`config.mk`:
```
export PLATFORM = ihp-sg13g2
export DESIGN_NAME = preamble_tx
export DESIGN_NICKNAME = d
export VERILOG_FILES = /design/src/rtl/seq_pkg.sv /design/src/rtl/piso_shreg.sv /design/src/rtl/preamble_tx.sv
export SDC_FILE = /design/constraint.sdc
export NUM_CORES = 1
export LEC_CHECK = 0
export CAP_MARGIN = 20
export CORE_UTILIZATION = 40
export CTS_CLUSTER_SIZE = 6
export DETAILED_ROUTE_END_ITERATION = 12
export DONT_BUFFER_PORTS = 1
export GPL_ROUTABILITY_DRIVEN = 1
export SETUP_SLACK_MARGIN = 0.05
export SLEW_MARGIN = 10
export SYNTH_ARGS = -nofsm -noshare
export SYNTH_HDL_FRONTEND = slang
export SYNTH_SLANG_ARGS = --single-unit
```
`constraint.sdc`:
```
create_clock -name clk -period 0.9 [get_ports clk]
set_clock_uncertainty 0.2 [all_clocks]
set_input_delay 0.18 -clock clk [delete_from_list [all_inputs] [get_ports clk]]
set_output_delay 0.18 -clock clk [all_outputs]
set_load 0.1 [all_outputs]
```
`src/rtl/seq_pkg.sv`:
```
// ---------------------------------------------------------------------------
// seq_pkg
// Shared definitions for the 01010101 preamble transmitter and its detector
// benches.
//   state_t       : transmitter FSM encoding (IDLE, PRE, DATA)
//   PRE_PAT_DEF   : default preamble, sent MSB first -> 0,1,0,1,0,1,0,1
//   IDLE_LVL_DEF  : default line level between frames; a 1 never advances
//                   the detector out of its initial state
//   cnt_width()   : bit counter width, clog2(max(a,b)) with a floor of 1
// ---------------------------------------------------------------------------
package seq_pkg;

    typedef enum logic [1:0] {
        ST_IDLE = 2'd0,
        ST_PRE  = 2'd1,
        ST_DATA = 2'd2
    } state_t;

    localparam logic [7:0] PRE_PAT_DEF  = 8'h55;
    localparam logic       IDLE_LVL_DEF = 1'b1;

    function automatic int cnt_width(input int a, input int b);
        int m;
        m = (a > b) ? a : b;
        return (m <= 1) ? 1 : $clog2(m);
    endfunction

endpackage

```
`src/rtl/piso_shreg.sv`:
```
// ---------------------------------------------------------------------------
// piso_shreg
// Parallel-load, MSB-first shift register.
//   clk      : rising-edge clock
//   rst      : synchronous active-low reset, clears the register
//   load     : capture pdata on this edge (has priority over shift)
//   shift    : move contents one place towards the MSB, zero fill
//   pdata    : parallel load value
//   msb_next : the MSB the register will hold after this edge
//
// msb_next lets the owner register its serial output in the same cycle as
// the register update, so the serial bit appears on the cycle right after a
// load without an extra pipeline stage.
// ---------------------------------------------------------------------------
module piso_shreg #(
    parameter int W = 8
) (
    input  logic         clk,
    input  logic         rst,
    input  logic         load,
    input  logic         shift,
    input  logic [W-1:0] pdata,
    output logic         msb_next
);

    logic [W-1:0] q;
    logic [W-1:0] q_shifted;
    logic [W-1:0] q_next;

    // Written as a shift by one so W=1 needs no special case.
    assign q_shifted = q << 1;

    always_comb begin
        q_next = q;
        if (load) begin
            q_next = pdata;
        end else if (shift) begin
            q_next = q_shifted;
        end
    end

    assign msb_next = q_next[W-1];

    always_ff @(posedge clk) begin
        if (!rst) begin
            q <= '0;
        end else begin
            q <= q_next;
        end
    end

endmodule

```
`src/rtl/preamble_tx.sv`:
```
// ---------------------------------------------------------------------------
// preamble_tx
// Serial frame transmitter: on an accepted start it sends PRE_LEN preamble
// bits (PRE_PAT, MSB first) followed by DATA_W payload bits (MSB first),
// one bit per clock.
//   clk        : rising-edge clock
//   rst        : synchronous active-low reset, the only reset
//   start      : frame request, accepted when start=1 and ready=1
//   din        : payload, captured on the accepting edge only
//   ready      : high while idle
//   dout       : serial line, IDLE_LVL between frames
//   dout_valid : high while dout carries a preamble or payload bit
//   sof        : one-cycle pulse with the first preamble bit
//   done       : one-cycle pulse with the last payload bit
//   dbg_state  : current FSM state, for observation only
//
// Handshake: a frame is accepted on a rising edge where start=1 and ready=1;
// start is ignored (not queued) whenever ready=0, and din is not looked at
// after the accepting edge.
//
// Every output is a flop. The output decode runs on the next state and the
// next shift-register MSBs, so the output flops change on the same edge as
// the FSM and the first preamble bit appears in the cycle after acceptance.
// ---------------------------------------------------------------------------
module preamble_tx
    import seq_pkg::*;
#(
    parameter int                 DATA_W   = 8,
    parameter int                 PRE_LEN  = 8,
    parameter logic [PRE_LEN-1:0] PRE_PAT  = PRE_LEN'(PRE_PAT_DEF),
    parameter logic               IDLE_LVL = IDLE_LVL_DEF
) (
    input  logic              clk,
    input  logic              rst,
    input  logic              start,
    input  logic [DATA_W-1:0] din,
    output logic              ready,
    output logic              dout,
    output logic              dout_valid,
    output logic              sof,
    output logic              done,
    output logic [1:0]        dbg_state
);

    localparam int                CNT_W     = cnt_width(PRE_LEN, DATA_W);
    localparam logic [CNT_W-1:0]  PRE_LAST  = CNT_W'(PRE_LEN - 1);
    localparam logic [CNT_W-1:0]  DATA_LAST = CNT_W'(DATA_W - 1);
    localparam logic [CNT_W-1:0]  CNT_ONE   = CNT_W'(1);

    state_t             state;
    state_t             state_n;
    logic [CNT_W-1:0]   cnt;
    logic [CNT_W-1:0]   cnt_n;

    logic               load;
    logic               pat_shift;
    logic               data_shift;
    logic               pat_msb_next;
    logic               data_msb_next;

    logic               dout_d;
    logic               valid_d;
    logic               sof_d;
    logic               done_d;
    logic               ready_d;

    // -----------------------------------------------------------------------
    // Shift registers: preamble pattern and payload
    // -----------------------------------------------------------------------
    piso_shreg #(
        .W (PRE_LEN)
    ) u_pat_sr (
        .clk      (clk),
        .rst      (rst),
        .load     (load),
        .shift    (pat_shift),
        .pdata    (PRE_PAT),
        .msb_next (pat_msb_next)
    );

    piso_shreg #(
        .W (DATA_W)
    ) u_data_sr (
        .clk      (clk),
        .rst      (rst),
        .load     (load),
        .shift    (data_shift),
        .pdata    (din),
        .msb_next (data_msb_next)
    );

    // -----------------------------------------------------------------------
    // State register
    // -----------------------------------------------------------------------
    always_ff @(posedge clk) begin
        if (!rst) begin
            state <= ST_IDLE;
            cnt   <= '0;
        end else begin
            state <= state_n;
            cnt   <= cnt_n;
        end
    end

    // -----------------------------------------------------------------------
    // Next-state logic
    // The counter is reset to 0 on every state change and only increments
    // below the terminal count of the current phase, so it never wraps.
    // -----------------------------------------------------------------------
    always_comb begin
        state_n    = state;
        cnt_n      = cnt;
        load       = 1'b0;
        pat_shift  = 1'b0;
        data_shift = 1'b0;
        case (state)
            ST_IDLE: begin
                if (start) begin
                    state_n = ST_PRE;
                    cnt_n   = '0;
                    load    = 1'b1;
                end
            end
            ST_PRE: begin
                pat_shift = 1'b1;
                if (cnt == PRE_LAST) begin
                    state_n = ST_DATA;
                    cnt_n   = '0;
                end else begin
                    cnt_n = cnt + CNT_ONE;
                end
            end
            ST_DATA: begin
                data_shift = 1'b1;
                if (cnt == DATA_LAST) begin
                    state_n = ST_IDLE;
                    cnt_n   = '0;
                end else begin
                    cnt_n = cnt + CNT_ONE;
                end
            end
            default: begin
                // Unused encoding: recover to idle on the next edge.
                state_n = ST_IDLE;
                cnt_n   = '0;
            end
        endcase
    end

    // -----------------------------------------------------------------------
    // Output decode, evaluated for the cycle after the coming edge
    // -----------------------------------------------------------------------
    always_comb begin
        dout_d  = IDLE_LVL;
        valid_d = 1'b0;
        sof_d   = 1'b0;
        done_d  = 1'b0;
        ready_d = 1'b0;
        case (state_n)
            ST_IDLE: begin
                ready_d = 1'b1;
            end
            ST_PRE: begin
                dout_d  = pat_msb_next;
                valid_d = 1'b1;
                sof_d   = (cnt_n == '0);
            end
            ST_DATA: begin
                dout_d  = data_msb_next;
                valid_d = 1'b1;
                done_d  = (cnt_n == DATA_LAST);
            end
            default: begin
                ready_d = 1'b1;
            end
        endcase
    end

    // -----------------------------------------------------------------------
    // Output registers
    // -----------------------------------------------------------------------
    always_ff @(posedge clk) begin
        if (!rst) begin
            dout       <= IDLE_LVL;
            dout_valid <= 1'b0;
            sof        <= 1'b0;
            done       <= 1'b0;
            ready      <= 1'b1;
        end else begin
            dout       <= dout_d;
            dout_valid <= valid_d;
            sof        <= sof_d;
            done       <= done_d;
            ready      <= ready_d;
        end
    end

    assign dbg_state = state;

endmodule

```
==> flow_summary.json, run 1 <==
{
  "clk_path_buf_depth": 2,
  "pin_count": 18,
  "final_cells": 200,
  "areaGrowthSynthToFinish_pct": 48.0,
  "fillers": 243,
  "grt_usage": 0.0505,
  "cts.reportedPaths.clkPinSlew_ns": 0.05,
  "avgSynthCellArea_um2": 17.9,
  "yosysSeqAreaShare": 0.575,
  "placed_cells": 176,
  "final_cell_mix": "25 x tiehi, 24 x buf_1, 21 x dfrbpq_1",
  "slew_headroom": 0.919,
  "cp-start-kind": "register",
  "dp_hpwl_um": 2740,
  "gp_congestion": 0.469,
  "hold_path.class": "in -> reg",
  "io_buffers": 0,
  "die_h_um": 108,
  "finalSetupViolations": 27,
  "ys_warn_count": 1,
  "fin_ws_ns": -0.157,
  "vias": 1034,
  "ys_seq_elements": 25,
  "diodes": 0,
  "period_share": 1.17,
  "crit_fanout": 8,
  "final_nets": 210,
  "p_leak_nw": 137,
  "use_metal4": 0,
  "start_util": 0.432,
  "status": "finished, violations left",
  "grt.busiest_layer": "Metal2",
  "groute.layer.metal2.usage": 0.129,
  "grt_util_metal3": 0.0788,
  "clock.fmax_mhz": 947,
  "drv_fanout": 0,
  "worstPathArrival_ns": 0.93,
  "violations": "negative hold slack, negative setup slack",
  "dieArea_mm2": 0.0117,
  "grt_max_degree": 9,
  "power_density_mw_per_mm2": 740,
  "end_kind": "register",
  "drv_slew": 0,
  "power_mw": 2.33,
  "drt_iter0_markers": 57,
  "clockRootBuffer": "buf_4",
  "clk_latency_ns": 0.19,
  "rsz0062_at_grt": "true",
  "layout_commonest_cell": "tiehi",
  "maxCapViolCount": 0,
  "numCtsBuffers": 5,
  "antenna_found_initial": 0,
  "fin_area_mm2": 0.00315,
  "cts_tree": "done",
  "ys_types": 25,
  "period_minus_slack_ns": 1.06,
  "hold_slack_ns": -0.131,
  "syn_inst": 119,
  "drc": 0,
  "core_mm2": 0.00493,
  "wl_um": 3890,
  "syn_area_mm2": 0.00213,
  "worstMarginPinSlew_ns": 0.203,
  "drtPass1Iterations": 4,
  "die_w_um": 108,
  "overflow": 0,
  "tap_cells": 0,
  "cp.required_ns": 0.77,
  "drive_gt1_frac": 0.230,
  "fp-row-count": 18,
  "vias_per_cell": 5.17,
  "grt_pass1_wl_um": 6400,
  "cts_max_level": 2,
  "wl_per_cell_um": 19.5,
  "critPathKind": "reg -> reg",
  "place_area_mm2": 0.00262,
  "ctsHoldBuffers": 7,
  "vdd_drop_max_v": 0.00965,
  "grt_pass1_vias": 1107,
  "clock_sinks": 25,
  "hold_viol": 9,
  "ant_nets": 0
}
flip-flops by register name (all words and copies together), names as in the netlist:
signal,count
sof,1
dout_valid,1
ready,1
cnt,3
dbg_state,2
u_data_sr.q,8
u_pat_sr.q,7
done,1
dout,1
repair_timing:
item / in CTS / in global routing
setup endpoints to repair: 32 / 32
endpoints found under the hold margin: 16 / 9
pin swaps: 14 / 5
setup buffers: 7 / 4
resized for setup: 29 / 9
layout make-up:
| class | instances | area [µm²] | area share |
|---|---|---|---|
| inverters | 7 | 39.9 | 0.0127 |
| tie cells | 25 | 181 | 0.0575 |
| multi-input cells | 81 | 809 | 0.257 |
| clock inverters | 3 | 16.3 | 0.00518 |
| repair buffers | 54 | 802 | 0.254 |
| clock buffers | 5 | 72.6 | 0.0230 |
| flip-flops and latches | 25 | 1230 | 0.391 |
routing by layer:
metal,wire length [µm],vias up,part of all wire
Metal5,0,-,0
Metal1,-,566,-
Metal3,1700,12,0.44
Metal2,2140,456,0.55
Metal4,48,0,0.012
metrics by stage:
step | setup WS (ns) | setup TNS (ns) | hold slack [ns] | utilization
2_1_floorplan | -0.260 | -4.82 | 0.0665 | -
3_3_place_gp | -0.0908 | -1.13 | 0.0743 | 0.531
3_5_place_dp | -0.125 | -1.73 | 0.0750 | 0.531
4_1_cts | -0.135 | -2.45 | -0.129 | 0.620
5_1_grt | -0.235 | -4.77 | -0.140 | 0.639
6_report | -0.157 | -3.19 | -0.131 | 0.639
synth_stat cells:
library cell,number,share of area
dfrbpq_1,25,0.58
a21oi_1,14,0.060
a22oi_1,13,0.066
nand2_1,12,0.041
nor2_1,11,0.037
inv_1,7,0.018
o21ai_1,7,0.030
and2_1,4,0.017
nand2b_1,4,0.017
and3_1,2,0.012
buf_2,2,0.0085
nand3b_1,2,0.012
nor2b_1,2,0.0085
nor3_1,2,0.0085
xor2_1,2,0.014
a21o_1,1,0.0060
buf_1,1,0.0034
buf_16,1,0.021
buf_8,1,0.011
nand4_1,1,0.0051
nor2b_2,1,0.0060
nor3_2,1,0.0077
nor4_1,1,0.0051
tiehi,1,0.0034
xnor2_1,1,0.0068
worst paths after layout:
kind	to	from	cells past startpoint	slack (ns)
setup / recovery	u_data_sr.q[1]$_SDFFE_PN0P_	dbg_state[0]$_SDFF_PN0_	5	-0.16
hold / removal	sof$_SDFF_PN0_	rst	1	-0.13
setup reg to reg	u_data_sr.q[1]$_SDFFE_PN0P_	dbg_state[0]$_SDFF_PN0_	5	-0.16
hold reg to reg	u_pat_sr.q[2]$_SDFFE_PN0P_	u_pat_sr.q[2]$_SDFFE_PN0P_	2	0.11
worst max-delay path: stages (launching register included):
cell and delay, ns:
dfrbpq_2 0.24, nor2_1 0.11, and2_2 0.15, buf_8 0.09
a22oi_1 0.06, a21oi_1 0.09
cell families (layout without fill, tap and decap cells):
group / after synthesis / after routing / share of synthesized area
simple gates: 43 / 43 / 0.177
compound gates: 35 / 35 / 0.162
flops: 25 / 25 / 0.575
buf+inv: 12 / 69 / 0.0622
xor+xnor: 3 / 3 / 0.0204
other cells: 1 / 25 / 0.00341
where the power goes:
part           internal, mW  total [mW]  switching, mW
registers              1.56        1.58         0.0246
clock network         0.216       0.460          0.244
logic                 0.145       0.289          0.144
total                  1.92        2.33          0.412
(Power assumes the default switching activity.)
==> inputs of run 2 (changes only) <==
Clock period 0.9 ns to 1.33 ns, I/O delays scaled along.
==> flow_summary.json, run 2 (same netlist as run 1, synthesis figures left out) <==
{
  "start_util": 0.432,
  "vias_per_cell": 5.51,
  "core_mm2": 0.00493,
  "status": "finished, final reports clean",
  "grt_usage": 0.0442,
  "dieArea_mm2": 0.0117,
  "ant_nets": 0,
  "fillers": 289,
  "clk_path_buf_depth": 2,
  "die_h_um": 108,
  "crit_fanout": 6,
  "hold_path.class": "in -> reg",
  "drtPass1Iterations": 4,
  "cp.required_ns": 0.86,
  "antenna_found_initial": 0,
  "end_kind": "output pin",
  "drc": 0,
  "rsz0062_at_grt": "false",
  "r2r-start": "dbg_state[1]$_SDFF_PN0_",
  "cts_max_level": 2,
  "dp_hpwl_um": 2500,
  "io_buffers": 0,
  "tns_ns": 0,
  "final_nets": 172,
  "cp-start-kind": "register",
  "clk_latency_ns": 0.19,
  "clockRootBuffer": "buf_4",
  "critPathKind": "reg -> out",
  "metal4_length_um": 74,
  "cts_setup_buffers": 0,
  "crit_end": "dbg_state[1]",
  "regMostFlops": "u_data_sr.q",
  "routed-wl-metal3_um": 1500,
  "clock_sinks": 25,
  "numCtsBuffers": 5,
  "worstPathArrival_ns": 0.74,
  "worstMarginPinSlew_ns": 0.415,
  "reg2reg_slack_ns": 0.19,
  "largest_reg_flops": 8,
  "startpoint": "dbg_state[1]$_SDFF_PN0_",
  "vias": 893,
  "period_minus_slack_ns": 1.21,
  "p_leak_nw": 163,
  "maxCapViolCount": 0,
  "hold_viol": 0,
  "drv_fanout": 0,
  "period_share": 0.908,
  "layout_commonest_cell": "tiehi",
  "wl_um": 3320,
  "cts.reportedPaths.clkPinSlew_ns": 0.05,
  "drt_iter0_markers": 47,
  "fp-row-count": 18,
  "finalSetupViolations": 0,
  "diodes": 0,
  "power_density_mw_per_mm2": 605,
  "final_cell_mix": "25 x tiehi, 23 x dfrbpq_1, 14 x a21oi_1",
  "vdd_drop_max_v": 0.00298,
  "highest_layer": "Metal4",
  "grt_pass1_wl_um": 5410,
  "pin_count": 18,
  "cts_tree": "done",
  "grt_max_degree": 9,
  "wl_per_cell_um": 20.5,
  "drive_gt1_frac": 0.0926,
  "areaGrowthSynthToFinish_pct": 15.8,
  "top_regs": "u_data_sr.q: 8 flops, u_pat_sr.q: 7 flops, cnt: 3 flops",
  "grt_pass1_vias": 903,
  "die_w_um": 108,
  "clock.fmax_mhz": 828,
  "wl_metal2_um": 1750,
  "rr_endpoint": "u_data_sr.q[5]$_SDFFE_PN0P_",
  "r2r_cells": 4,
  "overflow": 0,
  "slew_headroom": 0.835,
  "gp_congestion": 0.473,
  "fin_util": 0.500,
  "drv_slew": 0,
  "tap_cells": 0
}
-- run 2: cell types whose count changed in the layout (fill, tap and decap cells not counted), moves of 3 or more --
cell	previous run	this run
a21oi_2	3	0
buf_2	8	4
buf_16	4	0
dlygate4sd3_1	7	3
buf_8	11	0
buf_1	24	7
a21oi_1	11	14
-- run 2: how the worst min path moves through the flow --
stage	start	endpoint	slack (ns)	depth (start not counted)
2_1_floorplan	u_pat_sr.q[2]$_SDFFE_PN0P_	u_pat_sr.q[2]$_SDFFE_PN0P_	0.07	2
5_1_grt	din[1]	u_data_sr.q[1]$_SDFFE_PN0P_	0.02	2
3_3_place_gp	u_pat_sr.q[4]$_SDFFE_PN0P_	u_pat_sr.q[4]$_SDFFE_PN0P_	0.08	2
6_report	din[4]	u_data_sr.q[4]$_SDFFE_PN0P_	0.02	2
4_1_cts	din[3]	u_data_sr.q[3]$_SDFFE_PN0P_	0.006	2
3_5_place_dp	u_pat_sr.q[4]$_SDFFE_PN0P_	u_pat_sr.q[4]$_SDFFE_PN0P_	0.08	2
-- run 2: final cells by class --
class | instances | area, µm² | area share
multi-input combinational | 81 | 766 | 0.310
clock buffer | 5 | 72.6 | 0.0294
sequential | 25 | 1230 | 0.498
inverter | 7 | 38.1 | 0.0154
clock inverter | 3 | 16.3 | 0.00662
tie | 25 | 181 | 0.0735
timing repair buffer | 16 | 165 | 0.0669
-- run 2: stage by stage --
stage               hold slack [ns]  cells  setup slack, ns  power, mW  cell area, µm²
floorplan                    0.0651    143            0.143       1.18            2310
finish                       0.0191    162            0.122       1.49            2470
global placement             0.0788    151            0.241       1.19            2320
detailed placement           0.0808    151            0.195       1.19            2320
global route                 0.0164    162           0.0547       1.54            2470
CTS                         0.00559    161           0.0625       1.50            2450
-- run 2: critical path, stage by stage, from the launching register on --
cell and delay (ns):
dfrbpq_2 0.22, buf_1 0.13, buf_4 0.20
-- run 2: repair_timing --
action                                 in CTS  in global routing
resized for setup                           0                  1
hold buffers                                2                  1
endpoints found under the hold margin       8                  1
setup endpoints to repair                   0                  1
-- run 2: power breakdown --
part | internal (mW) | switching [mW]
Clock | 0.146 | 0.160
Sequential | 1.05 | 0.0193
Combinational | 0.0361 | 0.0777
-- run 2: layer usage --
metal / track usage / up-vias
Metal3: 0.0695 / 14
Metal5: 0 / -
Metal1: - / 490
Metal2: 0.113 / 389
Metal4: 0 / 0
==> inputs of run 3 (changes only) <==
Settings changed: CORE_UTILIZATION 40 to 55, PLACE_DENSITY from default to 0.74.
==> flow_summary.json, run 3 (same netlist as run 1, synthesis figures left out) <==
{
  "combPwrFrac": 0.089,
  "vias_per_cell": 5.61,
  "rsz0062_at_grt": "false",
  "crit_fanout": 8,
  "hold_path.class": "in -> reg",
  "status": "finished, final reports clean",
  "layout_commonest_cell": "tiehi",
  "fin_area_mm2": 0.00256,
  "clock.fmax_mhz": 857,
  "wl_per_cell_um": 19.8,
  "cp_top_family": "flip-flops",
  "power_density_mw_per_mm2": 560,
  "core_mm2": 0.00374,
  "overflow": 0,
  "io_buffers": 0,
  "final_cells": 170,
  "use_metal4": 0,
  "drv_fanout": 0,
  "cp-start-kind": "register",
  "diodes": 0,
  "antenna_found_initial": 0,
  "drv_slew": 0,
  "groute.layer.metal2.usage": 0.149,
  "p_int_mw": 1.18,
  "largest_reg_flops": 8,
  "grt_max_degree": 9,
  "period_share": 0.878,
  "drtPass1Iterations": 4,
  "gp_congestion": 0.457,
  "path_buf_inv": 1,
  "vias": 954,
  "grt_pass1_wl_um": 5510,
  "grt_usage": 0.0539,
  "cp_slowest_cell": "dfrbpq_2",
  "dp_hpwl_um": 2420,
  "pin_count": 18,
  "vdd_drop_max_v": 0.00427,
  "drt_iter0_markers": 34,
  "hold_viol": 0,
  "end_kind": "output pin",
  "seq_power_share": 0.745,
  "cp.required_ns": 0.86,
  "period_minus_slack_ns": 1.17,
  "die_h_um": 97.2,
  "metal4_length_um": 54,
  "top_regs": "u_data_sr.q: 8 flops, u_pat_sr.q: 7 flops, cnt: 3 flops",
  "clock_sinks": 25,
  "ant_nets": 0,
  "grt_util_metal3": 0.0761,
  "tns_ns": 0,
  "clk_latency_ns": 0.21,
  "grt_pass1_vias": 940,
  "clk_path_buf_depth": 2,
  "maxCapViolCount": 0,
  "numCtsBuffers": 5,
  "switchingPower_mw": 0.256,
  "areaGrowthSynthToFinish_pct": 20.0,
  "tap_cells": 0,
  "worstMarginPinSlew_ns": 0.420,
  "switching_share": 0.179,
  "clockRootBuffer": "buf_2",
  "slew_headroom": 0.833,
  "p_leak_nw": 86.5,
  "final_nets": 180,
  "fp-row-count": 16,
  "final_cell_mix": "25 x tiehi, 23 x dfrbpq_1, 14 x a21oi_1, 14 x buf_2, 13 x a22oi_1",
  "cts_setup_buffers": 0,
  "finalSetupViolations": 0,
  "drive_gt1_frac": 0.106,
  "pwr-share-clk": 0.167,
  "start_util": 0.569,
  "die_w_um": 97.2,
  "cts.reportedPaths.clkPinSlew_ns": 0.07,
  "cts_tree": "done",
  "grt.busiest_layer": "Metal2",
  "wl_metal2_um": 1910,
  "place_area_mm2": 0.00233,
  "cpPeakStageDelay_ns": 0.25,
  "placed_cells": 152,
  "critical_path.cell_chain": "buf_2",
  "routed-wl-metal3_um": 1380,
  "dieArea_mm2": 0.00945,
  "regMostFlops": "u_data_sr.q",
  "critPathKind": "reg -> out",
  "drc": 0,
  "worstPathArrival_ns": 0.70,
  "cts_max_level": 2,
  "wl_um": 3360
}
-- run 3: changes by cell type in the layout (fill, tap and decap cells not counted) --
cell,previous run,this run
buf_1,7,5
buf_2,4,14
buf_4,7,0
dlygate4sd3_1,3,10
-- run 3: layer usage --
metal	part of all wire	vias to the layer above
Metal3	0.41	16
Metal4	0.016	2
Metal5	0.0048	-
Metal1	-	506
Metal2	0.57	430
-- run 3: what timing repair did --
item                       4_1_cts  5_1_grt
hold endpoints to repair        14        2
setup endpoints to repair        0        1
hold buffers                     8        2
gates resized for setup          0        1
-- run 3: layout make-up --
cell class,count,area [µm²]
fillers,183,1190
repair buffers,24,281
inverters,7,38.1
clock inverters,3,16.3
multi-input cells,81,766
flip-flops and latches,25,1230
clock buffers,5,45.4
tie cells,25,181
-- run 3: per-stage QoR --
step	worst slack (ns)	utilization	hold slack, ns	power [mW]
final	0.163	0.683	0.0357	1.43
after global routing	0.0727	0.683	0.0171	1.49
after CTS	0.160	0.673	0.00162	1.43
after detailed placement	0.181	0.622	0.0833	1.19
after global placement	0.207	0.622	0.0760	1.19
after floorplan	0.143	-	0.0651	1.18
-- run 3: final timing paths --
path,startpoint,end,slack (ns),cells after the start
hold / removal,rst,cnt[0]$_SDFF_PN0_,0.04,2
setup / recovery,dbg_state[1]$_SDFF_PN0_,dbg_state[1],0.16,1
setup reg to reg,dbg_state[1]$_SDFF_PN0_,u_data_sr.q[2]$_SDFFE_PN0P_,0.17,5
hold reg to reg,u_pat_sr.q[4]$_SDFFE_PN0P_,u_pat_sr.q[4]$_SDFFE_PN0P_,0.10,2
-- run 3: power groups by stage --
stage               Sequential (mW)  Combinational (mW)  Clock [mW]
floorplan                      1.11              0.0649           0
global placement               1.08               0.103           0
detailed placement             1.09               0.105           0
CTS                            1.07               0.122       0.247
global route                   1.07               0.140       0.281
finish                         1.07               0.127       0.239
